[config.mk]
export PLATFORM = asap7
export DESIGN_NAME = mem_access_ctrl_flat
export DESIGN_NICKNAME = d
export VERILOG_FILES = /design/src/rtl/mem_access_ctrl_if.sv /design/src/rtl/mem_access_ctrl.sv /design/src/flat_wrapper.sv
export SDC_FILE = /design/constraint.sdc
export NUM_CORES = 1
export LEC_CHECK = 0
export CAP_MARGIN = 20
export CORE_MARGIN = 3
export CORE_UTILIZATION = 35
export CORNER = WC
export CTS_BUF_LIST = BUFx2_ASAP7_75t_R BUFx4_ASAP7_75t_R BUFx8_ASAP7_75t_R
export CTS_CLUSTER_SIZE = 14
export DETAILED_ROUTE_END_ITERATION = 12
export DONT_BUFFER_PORTS = 1
export GPL_TIMING_DRIVEN = 0
export SYNTH_ARGS = -nofsm -noshare
export SYNTH_HDL_FRONTEND = slang
export SYNTH_SLANG_ARGS = --single-unit
[constraint.sdc]
# times in ps, capacitances in fF
create_clock -name clk -period 510 [get_ports clk]
set_clock_uncertainty 20 [all_clocks]
set_input_delay 51 -clock clk [delete_from_list [all_inputs] [get_ports clk]]
set_output_delay 51 -clock clk [all_outputs]
set_load 2 [all_outputs]
[src/rtl/mem_access_ctrl_if.sv]
// Host request/response and memory-bank pins of mem_access_ctrl, bundled for port connection.
// slave = controller view; master = host and memory-bank view.
interface mem_access_ctrl_if;
  logic       req_valid;
  logic       req_ready;
  logic       req_we;
  logic [2:0] req_addr;
  logic [7:0] req_wdata;
  logic       rsp_valid;
  logic       rsp_ready;
  logic [7:0] rsp_data;
  logic       mem_op;
  logic [7:0] mem_sel;
  logic [7:0] mem_in_bus;
  logic [7:0] mem_out_bus;

  modport slave (
    input  req_valid, req_we, req_addr, req_wdata, rsp_ready, mem_out_bus,
    output req_ready, rsp_valid, rsp_data, mem_op, mem_sel, mem_in_bus
  );

  modport master (
    output req_valid, req_we, req_addr, req_wdata, rsp_ready, mem_out_bus,
    input  req_ready, rsp_valid, rsp_data, mem_op, mem_sel, mem_in_bus
  );
endinterface

[src/rtl/mem_access_ctrl.sv]
// Sequences single read/write accesses to the 8-unit latch bank.
// Each access runs setup, strobe and hold phases, then returns one response.
module mem_access_ctrl #(
  parameter int unsigned STROBE_CYCLES = 2
) (
  input  logic              clk,
  input  logic              rst_n,
  mem_access_ctrl_if.slave  bus
);

  typedef enum logic [2:0] {
    S_IDLE,
    S_SETUP,
    S_STROBE,
    S_HOLD,
    S_RESP
  } state_t;

  localparam logic [3:0] CNT_LOAD = 4'(STROBE_CYCLES - 1);

  state_t     state_q, state_d;
  logic [2:0] addr_q, addr_d;
  logic [3:0] cnt_q, cnt_d;
  logic [7:0] rsp_data_q, rsp_data_d;
  logic       mem_op_q, mem_op_d;
  logic [7:0] mem_sel_q, mem_sel_d;
  logic [7:0] mem_in_q, mem_in_d;

  always_ff @(posedge clk or negedge rst_n) begin
    if (!rst_n) begin
      state_q    <= S_IDLE;
      addr_q     <= 3'd0;
      cnt_q      <= 4'd0;
      rsp_data_q <= 8'h00;
      mem_op_q   <= 1'b0;
      mem_sel_q  <= 8'h00;
      mem_in_q   <= 8'h00;
    end else begin
      state_q    <= state_d;
      addr_q     <= addr_d;
      cnt_q      <= cnt_d;
      rsp_data_q <= rsp_data_d;
      mem_op_q   <= mem_op_d;
      mem_sel_q  <= mem_sel_d;
      mem_in_q   <= mem_in_d;
    end
  end

  // mem_op and mem_in_bus are loaded at acceptance and held through HOLD,
  // so they are stable before sel rises and after it falls.
  always_comb begin
    state_d    = state_q;
    addr_d     = addr_q;
    cnt_d      = cnt_q;
    rsp_data_d = rsp_data_q;
    mem_op_d   = mem_op_q;
    mem_sel_d  = mem_sel_q;
    mem_in_d   = mem_in_q;
    case (state_q)
      S_IDLE: begin
        if (bus.req_valid) begin
          addr_d   = bus.req_addr;
          mem_op_d = bus.req_we;
          mem_in_d = bus.req_we ? bus.req_wdata : 8'h00;
          state_d  = S_SETUP;
        end
      end
      S_SETUP: begin
        cnt_d     = CNT_LOAD;
        mem_sel_d = 8'h01 << addr_q;
        state_d   = S_STROBE;
      end
      S_STROBE: begin
        if (cnt_q == 4'd0) begin
          mem_sel_d  = 8'h00;
          rsp_data_d = mem_op_q ? 8'h00 : bus.mem_out_bus;
          state_d    = S_HOLD;
        end else begin
          cnt_d = cnt_q - 4'd1;
        end
      end
      S_HOLD: begin
        mem_op_d = 1'b0;
        mem_in_d = 8'h00;
        state_d  = S_RESP;
      end
      S_RESP: begin
        if (bus.rsp_ready) begin
          state_d = S_IDLE;
        end
      end
      default: state_d = S_IDLE;
    endcase
  end

  assign bus.req_ready  = (state_q == S_IDLE);
  assign bus.rsp_valid  = (state_q == S_RESP);
  assign bus.rsp_data   = rsp_data_q;
  assign bus.mem_op     = mem_op_q;
  assign bus.mem_sel    = mem_sel_q;
  assign bus.mem_in_bus = mem_in_q;

endmodule

[src/flat_wrapper.sv]
// flat-port wrapper written by rule: the top's interface ports become plain ports
module mem_access_ctrl_flat 
#(
  parameter int unsigned STROBE_CYCLES = 2
)
  (clk, rst_n, bus_req_valid, bus_req_we, bus_req_addr, bus_req_wdata, bus_rsp_ready, bus_mem_out_bus, bus_req_ready, bus_rsp_valid, bus_rsp_data, bus_mem_op, bus_mem_sel, bus_mem_in_bus);
  mem_access_ctrl_if bus_i ();
  input  logic clk;
  input  logic rst_n;
  input wire logic [$bits(bus_i.req_valid)-1:0] bus_req_valid;
  input wire logic [$bits(bus_i.req_we)-1:0] bus_req_we;
  input wire logic [$bits(bus_i.req_addr)-1:0] bus_req_addr;
  input wire logic [$bits(bus_i.req_wdata)-1:0] bus_req_wdata;
  input wire logic [$bits(bus_i.rsp_ready)-1:0] bus_rsp_ready;
  input wire logic [$bits(bus_i.mem_out_bus)-1:0] bus_mem_out_bus;
  output wire logic [$bits(bus_i.req_ready)-1:0] bus_req_ready;
  output wire logic [$bits(bus_i.rsp_valid)-1:0] bus_rsp_valid;
  output wire logic [$bits(bus_i.rsp_data)-1:0] bus_rsp_data;
  output wire logic [$bits(bus_i.mem_op)-1:0] bus_mem_op;
  output wire logic [$bits(bus_i.mem_sel)-1:0] bus_mem_sel;
  output wire logic [$bits(bus_i.mem_in_bus)-1:0] bus_mem_in_bus;
  assign bus_i.req_valid = bus_req_valid;
  assign bus_i.req_we = bus_req_we;
  assign bus_i.req_addr = bus_req_addr;
  assign bus_i.req_wdata = bus_req_wdata;
  assign bus_i.rsp_ready = bus_rsp_ready;
  assign bus_i.mem_out_bus = bus_mem_out_bus;
  assign bus_req_ready = bus_i.req_ready;
  assign bus_rsp_valid = bus_i.rsp_valid;
  assign bus_rsp_data = bus_i.rsp_data;
  assign bus_mem_op = bus_i.mem_op;
  assign bus_mem_sel = bus_i.mem_sel;
  assign bus_mem_in_bus = bus_i.mem_in_bus;
  mem_access_ctrl #(.STROBE_CYCLES(STROBE_CYCLES)) u_core (.clk(clk), .rst_n(rst_n), .bus(bus_i));
endmodule
==> results of run 1 <==
[how the worst max path moves through the flow]
stage	startpoint	end	slack, ps	cells after the start
6_report	u_core.cnt_q[2]	u_core.bus.rsp_data[6]	78	8
3_5_place_dp	u_core.state_q[1]	u_core.bus.mem_sel[4]	121	6
4_1_cts	u_core.cnt_q[2]	u_core.bus.rsp_data[6]	81	8
3_3_place_gp	u_core.state_q[1]	u_core.bus.mem_sel[0]	120	6
2_1_floorplan	u_core.state_q[1]	u_core.bus.mem_sel[0]	143	6
5_1_grt	u_core.cnt_q[2]	u_core.bus.rsp_data[6]	67	8
[power by group through the flow]
| stage | registers (mW) | clock network, mW | logic (mW) |
|---|---|---|---|
| finish | 0.116 | 0.0332 | 0.186 |
| global route | 0.118 | 0.0358 | 0.199 |
| CTS | 0.116 | 0.0344 | 0.188 |
| detailed placement | 0.118 | 0 | 0.165 |
| global placement | 0.117 | 0 | 0.164 |
| floorplan | 0.116 | 0 | 0.148 |
[state kept, by name, indices dropped and copies added, names as in the netlist]
signal,cells
u_core.addr_q,3
u_core.bus.mem_in_bus,8
u_core.bus.mem_op,1
u_core.bus.mem_sel,8
u_core.bus.rsp_data,8
u_core.cnt_q,4
u_core.state_q,3
[kinds of logic after synthesis]
family	Yosys count	share of synthesized area (%)
other	1	0.1736
AO/OA/AOI/OAI	48	20.89
AND/OR/NAND/NOR	22	8.681
buffers and inverters	61	16.90
flip-flops	35	52.66
XOR/XNOR	1	0.6944
[layout make-up]
type,count,share of cell area (%)
Tap cell,60,5.367
Timing Repair Buffer,49,10.96
Inverter,36,5.009
Clock inverter,1,0.1789
Sequential cell,35,40.70
Tie cell,35,4.696
Clock buffer,6,1.655
Buffer,25,8.050
Multi-Input combinational cell,71,23.39
[tightest hold or removal path, stage by stage]
cell    delay, ps
BUFx2          23
AO32x1         34
BUFx3          25
[metrics by stage]
step	instance area, sq um	cells	setup slack, ps	util, %	total power [mW]
2_1_floorplan	26.68	202	142.5	-	0.2639
3_3_place_gp	28.43	262	120.4	41.67	0.2819
3_5_place_dp	28.43	262	120.5	41.67	0.2831
4_1_cts	32.46	316	81.25	47.56	0.3384
5_1_grt	32.60	318	66.66	47.78	0.3523
6_report	32.60	318	78.04	47.78	0.3347
[layer usage]
| metal | wire length (um) | up-vias | global-route usage [%] | part of all wire (%) |
|---|---|---|---|---|
| M1 | - | 684 | - | - |
| M2 | 197 | 973 | 6.413 | 35 |
| M3 | 251 | 91 | 6.053 | 45 |
| M4 | 73 | 35 | 2.429 | 13 |
| M5 | 42 | 0 | 1.822 | 7.4 |
| M6 | 0 | 0 | 0 | 0 |
| M7 | 0 | - | 0 | 0 |
[cells in the mapped netlist]
master / n
AND2x2: 1
AND2x4: 1
AND3x1: 8
AND3x2: 2
AND4x1: 1
AO21x1: 12
AO32x1: 17
AOI21x1: 16
BUFx12f: 1
BUFx2: 6
BUFx3: 12
BUFx6f: 6
DFFASRHQNx1: 35
INVx1: 34
INVx2: 1
INVx4: 1
NAND2x1: 1
NAND2x2: 1
NAND3x1: 1
NOR2x1: 4
OA21x2: 1
OAI21x1: 1
OAI22x1: 1
OR3x1: 1
OR5x1: 1
TIEHIx1: 1
XOR2x1: 1
==> metrics, run 1 <==
r2r setup slk 78 ps; Initial Utilization 36.92%; library cells used by synthesis 27; Synth Register Bits 35; Via density 5.607; Lkg Pwr 318.1 nW; highest clock rate 2315 MHz; sequential cell area fraction in the yosys report 52.66%; status finished, final reports clean; Post-CTS Setup Bufs 0; pin count of the biggest net entering global routing 36; most frequent cells in the layout BUFx2, DFFASRHQNx1, TIEHIx1, INVx1, AO32x1; Yosys top cell by area DFFASRHQNx1; post-synth top area share 52.66%; worst hold stages 3; total CTS buffers 5; CP max stage cell DFFASRHQNx1; share of layout cells above drive strength 1 34.50%; CP Class flip-flop to flip-flop; Hold WC Path Type input pin to flip-flop; Worst-Skew Late Latency 76 ps; IO Count 51; RSZ-0062 raised after global routing false; pwr/cell area 10270 nW/um^2; final setup TNS 0 ps; synthesized cell area 25.19 sq um; CTS max path bufs 2; Post-Syn Instances 168; combinational power share 55.5%; Hold Crit Endpoint u_core.bus.mem_in_bus[1]; die height 14.48 um; CP top delay family buffers and inverters; GP Congestion 0.4944; clock share of power 9.9%; multi-input logic area 7.625 sq um; CP bufs+invs 4; Least-Margin Pin Slew 234.9 ps; relative slew slack 26.60%; worst vdd ir 2144 uV; Worst-path clk slew 47 ps; Worst Min Path Start bus_req_wdata[1]; Seq pwr share 34.6%; Rows 30; clk sink count 35; TritonCTS clock tree done; Worst EP required 540 ps; DRT Wirelength 564 um; post-cts sizing count 0; reg2reg path depth 8; Layout area overhead 29.40%; full die area 209.8 sq um; Final nets 282; Max Slew Vio Count 0; DRC violations left 0; total track usage 3.376%; Internal 204.4 uW; Yosys Warn Count 1; CP peak stage delay 125 ps; Final setup viols 0; Vias 1783; sequence of cells on the critical path NAND3x1 -> OR5x1 -> BUFx6f -> BUFx12f -> AOI21x1 -> BUFx2 -> AOI21x1 -> BUFx2; DRT Pass-1 Iters 3; Fin Hold WS 6.768 ps; # H-tree levels 2; Die X 14.48 um; Synth area leaders DFFASRHQNx1, AO32x1, AOI21x1; Final ANT Viol Nets 0; Seq. cell area 13.27 sq um; Worst R2R Start u_core.cnt_q[2]; Root Buffer BUFx2; diode count 0; Post-CTS Hold Buffers 47; arrival time worst endpoint 462 ps; global-route wire length before repair 898 um; max cap viols 0; vias in the first global route 1685; switching part of the total power 38.83%; Setup crit end kind flip-flop; sw power 129.9 uW; GR Overflow Total 0; 1st-iter DRT viols 41; core area 68.23 sq um; minimum clock period 432.0 ps; most common cell after layout, fill and taps aside BUFx2; worst r2r dst u_core.bus.rsp_data[6]; crit path max fanout 10; Fillers 378; Final Hold Fails 0; fin crit share 84.70%; drt wl/cell 1.774 um; syn_area_per_cell 0.1500 sq um; Final HPWL DP 426 um; # port buffers 0; Setup crit start kind flip-flop
No activity file was read; power rests on OpenSTA's default activity.
==> inputs of run 2 (changes only) <==
==> constraint.sdc (replaced) <==
# times in ps, capacitances in fF
create_clock -name clk -period 384 [get_ports clk]
set_clock_uncertainty 20 [all_clocks]
set_input_delay 38.4 -clock clk [delete_from_list [all_inputs] [get_ports clk]]
set_output_delay 38.4 -clock clk [all_outputs]
set_load 2 [all_outputs]
==> run 2 against run 1 <==
Effect of this change:
- cell count is 6.0% higher
- critical path depth decreased by 2
- setup slack got worse by 75 ps
- core utilization up 2.3 points
- flip-flop and latch count stayed put
- combinational power is 31% higher
- via count grew 3.6%
- register-to-register slack got worse by 75 ps
- non-clock buffer count rose by 19
- global-route usage is 0.11 points higher
- sequential share of layout area down 1.8 points
- critical path type unchanged
==> metrics, run 2 (synthesis gave the netlist of run 1 again) <==
drt wl/cell 1.777 um (was 1.774 um); r2r setup slk 3 ps (was 78 ps); Seq pwr share 34.8% (was 34.6%); Worst R2R Start u_core.state_q[1] (was u_core.cnt_q[2]); switching part of the total power 38.90% (was 38.83%); Worst-Skew Late Latency 76 ps (about the same); most frequent cells in the layout BUFx2, DFFASRHQNx1, TIEHIx1, INVx1, AO32x1 (unchanged); Hold WC Path Type input pin to asynchronous set/reset pin (was input pin to flip-flop); most common cell after layout, fill and taps aside BUFx2 (unchanged); highest clock rate 2625 MHz (was 2315 MHz); core area 68.23 sq um (unchanged); pin count of the biggest net entering global routing 36 (unchanged); Fillers 358 (was 378); Initial Utilization 36.92% (unchanged); minimum clock period 380.9 ps (was 432.0 ps); pre-CTS WS -5.467 ps (was 120.5 ps); Lkg Pwr 338.8 nW (was 318.1 nW); Final ANT Viol Nets 0 (unchanged); Final Hold Fails 0 (unchanged); clk sink count 35 (unchanged); CP peak stage delay 101 ps (was 125 ps); reg2reg path depth 6 (was 8); sequence of cells on the critical path BUFx6f -> BUFx3 -> OR5x1 -> BUFx6f -> BUFx12f -> AOI21x1 (was NAND3x1 -> OR5x1 -> BUFx6f -> BUFx12f -> AOI21x1 -> BUFx2 -> AOI21x1 -> BUFx2); relative slew slack 26.49% (was 26.60%); DRT Wirelength 599 um (was 564 um); CP max stage cell DFFASRHQNx1 (unchanged); Vias 1847 (was 1783); die height 14.48 um (unchanged); Worst EP required 411 ps (was 540 ps); Least-Margin Pin Slew 235.2 ps (was 234.9 ps); # H-tree levels 2 (unchanged); Internal 269.0 uW (was 204.4 uW); clock share of power 9.9% (about the same); cell repeated most along the worst path BUFx6f; sw power 171.4 uW (was 129.9 uW); TritonCTS clock tree done (unchanged); full die area 209.8 sq um (unchanged); CP Class flip-flop to flip-flop (unchanged); Overall Power 440.7 uW (was 334.7 uW); diode count 0 (unchanged); Final HPWL DP 426 um (unchanged); worst vdd ir 2807 uV (was 2144 uV); Rows 30 (unchanged); global-route wire length before repair 927 um (was 898 um); RSZ-0062 raised after global routing true (was false); total track usage 3.483% (was 3.376%); max cap viols 0 (unchanged); DRT Pass-1 Iters 3 (unchanged); # port buffers 0 (unchanged); GP Congestion 0.4944 (unchanged); DRC violations left 0 (unchanged); Final setup viols 0 (unchanged); vias in the first global route 1739 (was 1685); CTS max path bufs 2 (unchanged); crit path max fanout 10 (unchanged); share of layout cells above drive strength 1 39.71% (was 34.50%); arrival time worst endpoint 408 ps (was 462 ps); status finished, final reports clean (unchanged); Worst Setup Slack, final 3.069 ps (was 78.04 ps); IO Count 51 (unchanged); Root Buffer BUFx2 (unchanged); pwr/cell area 12910 nW/um^2 (was 10270 nW/um^2); Worst Setup SP u_core.state_q[1] (was u_core.cnt_q[2]); fin crit share 99.20% (was 84.70%); Layout area overhead 35.53% (was 29.40%); Fin Hold WS 4.952 ps (was 6.768 ps); Max Slew Vio Count 0 (unchanged); Post-Layout Cell Count 337 (was 318); Core Util, Final 50.04% (was 47.78%); Die X 14.48 um (unchanged); total CTS buffers 5 (unchanged); GR Overflow Total 0 (unchanged); worst r2r dst u_core.bus.rsp_data[3] (was u_core.bus.rsp_data[6]); placed cells 262 (unchanged); Setup crit end kind flip-flop (unchanged); Worst-path clk slew 50 ps (was 47 ps); Setup crit start kind flip-flop (unchanged); Via density 5.481 (was 5.607); 1st-iter DRT viols 34 (was 41); combinational power share 55.2% (was 55.5%); Setup crit end u_core.bus.rsp_data[3] (was u_core.bus.rsp_data[6]); Final nets 301 (was 282)
-- run 2: stage by stage --
step	instance area [sq um]	TNS [ps]
final	34.15	0
after global routing	34.15	-24.55
after CTS	33.29	0
after detailed placement	28.43	-39.45
after global placement	28.43	-35.98
after floorplan	26.68	0
-- run 2: how the worst min path moves through the flow --
stage,cells past startpoint,from,to
floorplan,0,rst_n,u_core.addr_q[0]
finish,2,rst_n,u_core.bus.mem_sel[2]
CTS,2,rst_n,u_core.bus.mem_sel[2]
detailed placement,0,rst_n,u_core.bus.mem_sel[1]
global route,3,bus_req_valid,u_core.bus.mem_in_bus[2]
global placement,0,rst_n,u_core.bus.mem_sel[3]
-- run 2: final cells by class --
cell class                      instances  area [sq um]  share of cell area [%]
Buffer                                 22         2.479                   7.259
Clock buffer                            6        0.5395                   1.580
Clock inverter                          1       0.05832                  0.1708
Inverter                               36         1.633                   4.782
Multi-Input combinational cell         71         7.655                   22.42
Sequential cell                        35         13.27                   38.86
Tap cell                               60         1.750                   5.124
Tie cell                               35         1.531                   4.483
Timing Repair Buffer                   71         5.234                   15.33
-- run 2: metal layers --
| layer | global-route usage, % | vias to the layer above | wire length (um) |
|---|---|---|---|
| M1 | - | 721 | - |
| M2 | 6.593 | 989 | 208 |
| M3 | 6.479 | 104 | 273 |
| M4 | 2.223 | 33 | 73 |
| M5 | 1.879 | 0 | 43 |
| M6 | 0 | 0 | 0 |
| M7 | 0 | - | 0 |
-- run 2: what timing repair did --
item | 4_1_cts | 5_1_grt
hold buffers | 58 | 8
gates resized for setup | 2 | 2
endpoints found under the setup margin | 8 | 20
hold endpoints to repair | 57 | 7
cloned | 0 | 1
setup buffers | 0 | 8
pin swaps | 0 | 12
-- run 2: worst max-delay path, delay by kind of cell (launching register included) --
kind | cells | cell delay, ps
DFF | 1 | 101
and+or+nand+nor | 1 | 64
AOI/OAI and AO/OA | 1 | 20
buffers and inverters | 4 | 142
-- run 2: power groups by stage --
stage / Sequential, mW / Clock [mW] / Combinational, mW
floorplan: 0.154 / 0 / 0.197
global placement: 0.156 / 0 / 0.218
detailed placement: 0.156 / 0 / 0.220
CTS: 0.154 / 0.0456 / 0.239
global route: 0.156 / 0.0476 / 0.260
finish: 0.153 / 0.0438 / 0.243
==> inputs of run 3 (changes only) <==
--- a/config.mk
+++ b/config.mk
@@ -5,6 +5,7 @@
 export SDC_FILE = /design/constraint.sdc
 export NUM_CORES = 1
 export LEC_CHECK = 0
+export ABC_CLOCK_PERIOD_IN_PS = 384
 export CAP_MARGIN = 20
 export CORE_MARGIN = 3
 export CORE_UTILIZATION = 35
@@ -14,6 +15,7 @@
 export DETAILED_ROUTE_END_ITERATION = 12
 export DONT_BUFFER_PORTS = 1
 export GPL_TIMING_DRIVEN = 0
+export PLACE_DENSITY = 0.59
 export SYNTH_ARGS = -nofsm -noshare
 export SYNTH_HDL_FRONTEND = slang
 export SYNTH_SLANG_ARGS = --single-unit
==> run 3 against run 2 <==
Effect of this change:
- sequential power hardly changed
- worst hold slack worse by 0.46 ps
- core utilization is 0.11 points lower
- critical path depth is 1 higher
- flip-flop and latch count stayed put
- global-route usage is 0.12 points lower
- first-iteration DRC count is 59% higher
- sequential share of layout area is 0.083 points higher
- die area stayed put
- clock-buffer cell count is 2 higher
==> metrics, run 3 (synthesis gave the netlist of run 1 again) <==
status finished, final reports clean (unchanged); Max Slew Vio Count 0 (unchanged); RSZ-0062 raised after global routing true (unchanged); drt wl/cell 1.769 um (was 1.777 um); 1st-iter DRT viols 54 (was 34); fin crit share 98.40% (was 99.20%); total CTS buffers 5 (unchanged); pwr/cell area 13030 nW/um^2 (was 12910 nW/um^2); total track usage 3.359% (was 3.483%); CP Class flip-flop to flip-flop (unchanged); TritonCTS clock tree done (unchanged); Via density 5.614 (was 5.481); # H-tree levels 2 (unchanged); final setup TNS 0 ps (unchanged); pre-CTS WS -3.557 ps (was -5.467 ps); CP peak stage delay 102 ps (was 101 ps); Final Hold Fails 0 (unchanged); share of layout cells above drive strength 1 39.05% (was 39.71%); CP top delay family flip-flops (was buffers and inverters); most frequent cells in the layout BUFx2, DFFASRHQNx1, TIEHIx1, INVx1, AO32x1 (unchanged); DRT Pass-1 Iters 4 (was 3); CP bufs+invs 3 (was 4); Worst-path clk slew 50 ps (about the same); Die X 14.48 um (unchanged); global-route wire length before repair 889 um (was 927 um); vias in the first global route 1752 (was 1739); Layout area overhead 35.24% (was 35.53%); sequence of cells on the critical path BUFx6f -> XOR2x1 -> NAND2x2 -> INVx4 -> AND3x4 -> AO32x1 -> BUFx3 (was BUFx6f -> BUFx3 -> OR5x1 -> BUFx6f -> BUFx12f -> AOI21x1); Final HPWL DP 423.1 um (was 426 um); DRT Wirelength 591 um (was 599 um); Initial Utilization 36.92% (unchanged); Worst-Skew Late Latency 76 ps (about the same); Vias 1875 (was 1847); GP Congestion 0.4967 (was 0.4944); Hold WC Path Type input pin to asynchronous set/reset pin (unchanged); Final ANT Viol Nets 0 (unchanged); arrival time worst endpoint 430 ps (was 408 ps); CTS max path bufs 2 (unchanged); Overall Power 444.1 uW (was 440.7 uW); diode count 0 (unchanged); Final setup viols 0 (unchanged); relative slew slack 28.51% (was 26.49%); crit path max fanout 8 (was 10); Root Buffer BUFx2 (unchanged); Setup crit end kind flip-flop (unchanged); Setup crit start kind flip-flop (unchanged); GR Overflow Total 0 (unchanged); full die area 209.8 sq um (unchanged); minimum clock period 377.9 ps (was 380.9 ps); Lkg Pwr 332.7 nW (was 338.8 nW); max cap viols 0 (unchanged); worst vdd ir 2539 uV (was 2807 uV); clk sink count 35 (unchanged); Final nets 297 (was 301); Worst EP required 436 ps (was 411 ps); Worst Setup Slack, final 6.126 ps (was 3.069 ps); IO Count 51 (unchanged); pin count of the biggest net entering global routing 36 (unchanged); # port buffers 0 (unchanged); Fillers 358 (unchanged); CP max stage cell DFFASRHQNx1 (unchanged); DRC violations left 0 (unchanged); highest clock rate 2646 MHz (was 2625 MHz); Least-Margin Pin Slew 228.8 ps (was 235.2 ps); die height 14.48 um (unchanged); Rows 30 (unchanged); core area 68.23 sq um (unchanged); most common cell after layout, fill and taps aside BUFx2 (unchanged)
==> run 3: cell types whose count changed in the layout (fill, tap and decap cells not counted), sizes merged <==
| cell | change |
|---|---|
| BUF | -2 |
| INV | -1 |
==> run 3: what timing repair did <==
item | in CTS | in global routing
pin swaps | 0 | 14
endpoints found under the hold margin | 57 | 8
setup endpoints to repair | 12 | 24
gates resized for setup | 1 | 4
hold buffers | 58 | 9
cloned | 0 | 1
setup buffers | 2 | 5
==> run 3: final cells by class <==
class / instances / area [sq um] / area share [%]
plain buffers: 18 / 2.129 / 6.247
clock buffers: 8 / 0.7873 / 2.311
inverters: 36 / 1.633 / 4.792
multi-input cells: 71 / 7.757 / 22.76
flip-flops and latches: 35 / 13.27 / 38.94
well taps: 60 / 1.750 / 5.135
tie cells: 35 / 1.531 / 4.493
repair buffers: 71 / 5.220 / 15.32
==> run 3: power breakdown <==
group          switching [mW]  internal (mW)
clock                  0.0266         0.0260
combinational           0.122          0.115
sequential             0.0228          0.131
==> run 3: worst paths after layout <==
| check | start | endpoint | slack, ps | cells past startpoint |
|---|---|---|---|---|
| max in group asynchronous | rst_n | u_core.bus.mem_in_bus[6] | 287 | 2 |
| setup / recovery | u_core.state_q[0] | u_core.bus.mem_sel[1] | 6 | 7 |
| hold / removal | rst_n | u_core.bus.rsp_data[7] | 4 | 2 |
| hold reg to reg | u_core.bus.rsp_data[0] | u_core.bus.rsp_data[0] | 62 | 1 |
| min in group clk | bus_mem_out_bus[4] | u_core.bus.rsp_data[4] | 13 | 5 |
| setup reg to reg | u_core.state_q[0] | u_core.bus.mem_sel[1] | 6 | 7 |
==> run 3: per-layer routing <==
metal,routed length [um],track usage (%)
M2,198,6.093
M3,282,6.535
M4,67,2.130
M5,42,1.746
M6,0,0
M7,0,0
==> run 3: per-stage QoR <==
step	util [%]	cells	hold WS (ps)	area, sq um
2_1_floorplan	-	202	-9.848	26.68
5_1_grt	49.94	334	6.404	34.07
4_1_cts	49.25	330	5.994	33.61
3_5_place_dp	41.67	262	-7.175	28.43
6_report	49.94	334	4.496	34.07
3_3_place_gp	41.67	262	-7.172	28.43
==> run 3: worst register-to-register path, stage by stage (launching register included) <==
cell and delay [ps]:
DFFASRHQNx1 102, BUFx6f 39, XOR2x1 43, NAND2x2 31
INVx4 19, AND3x4 46, AO32x1 48, BUFx3 27
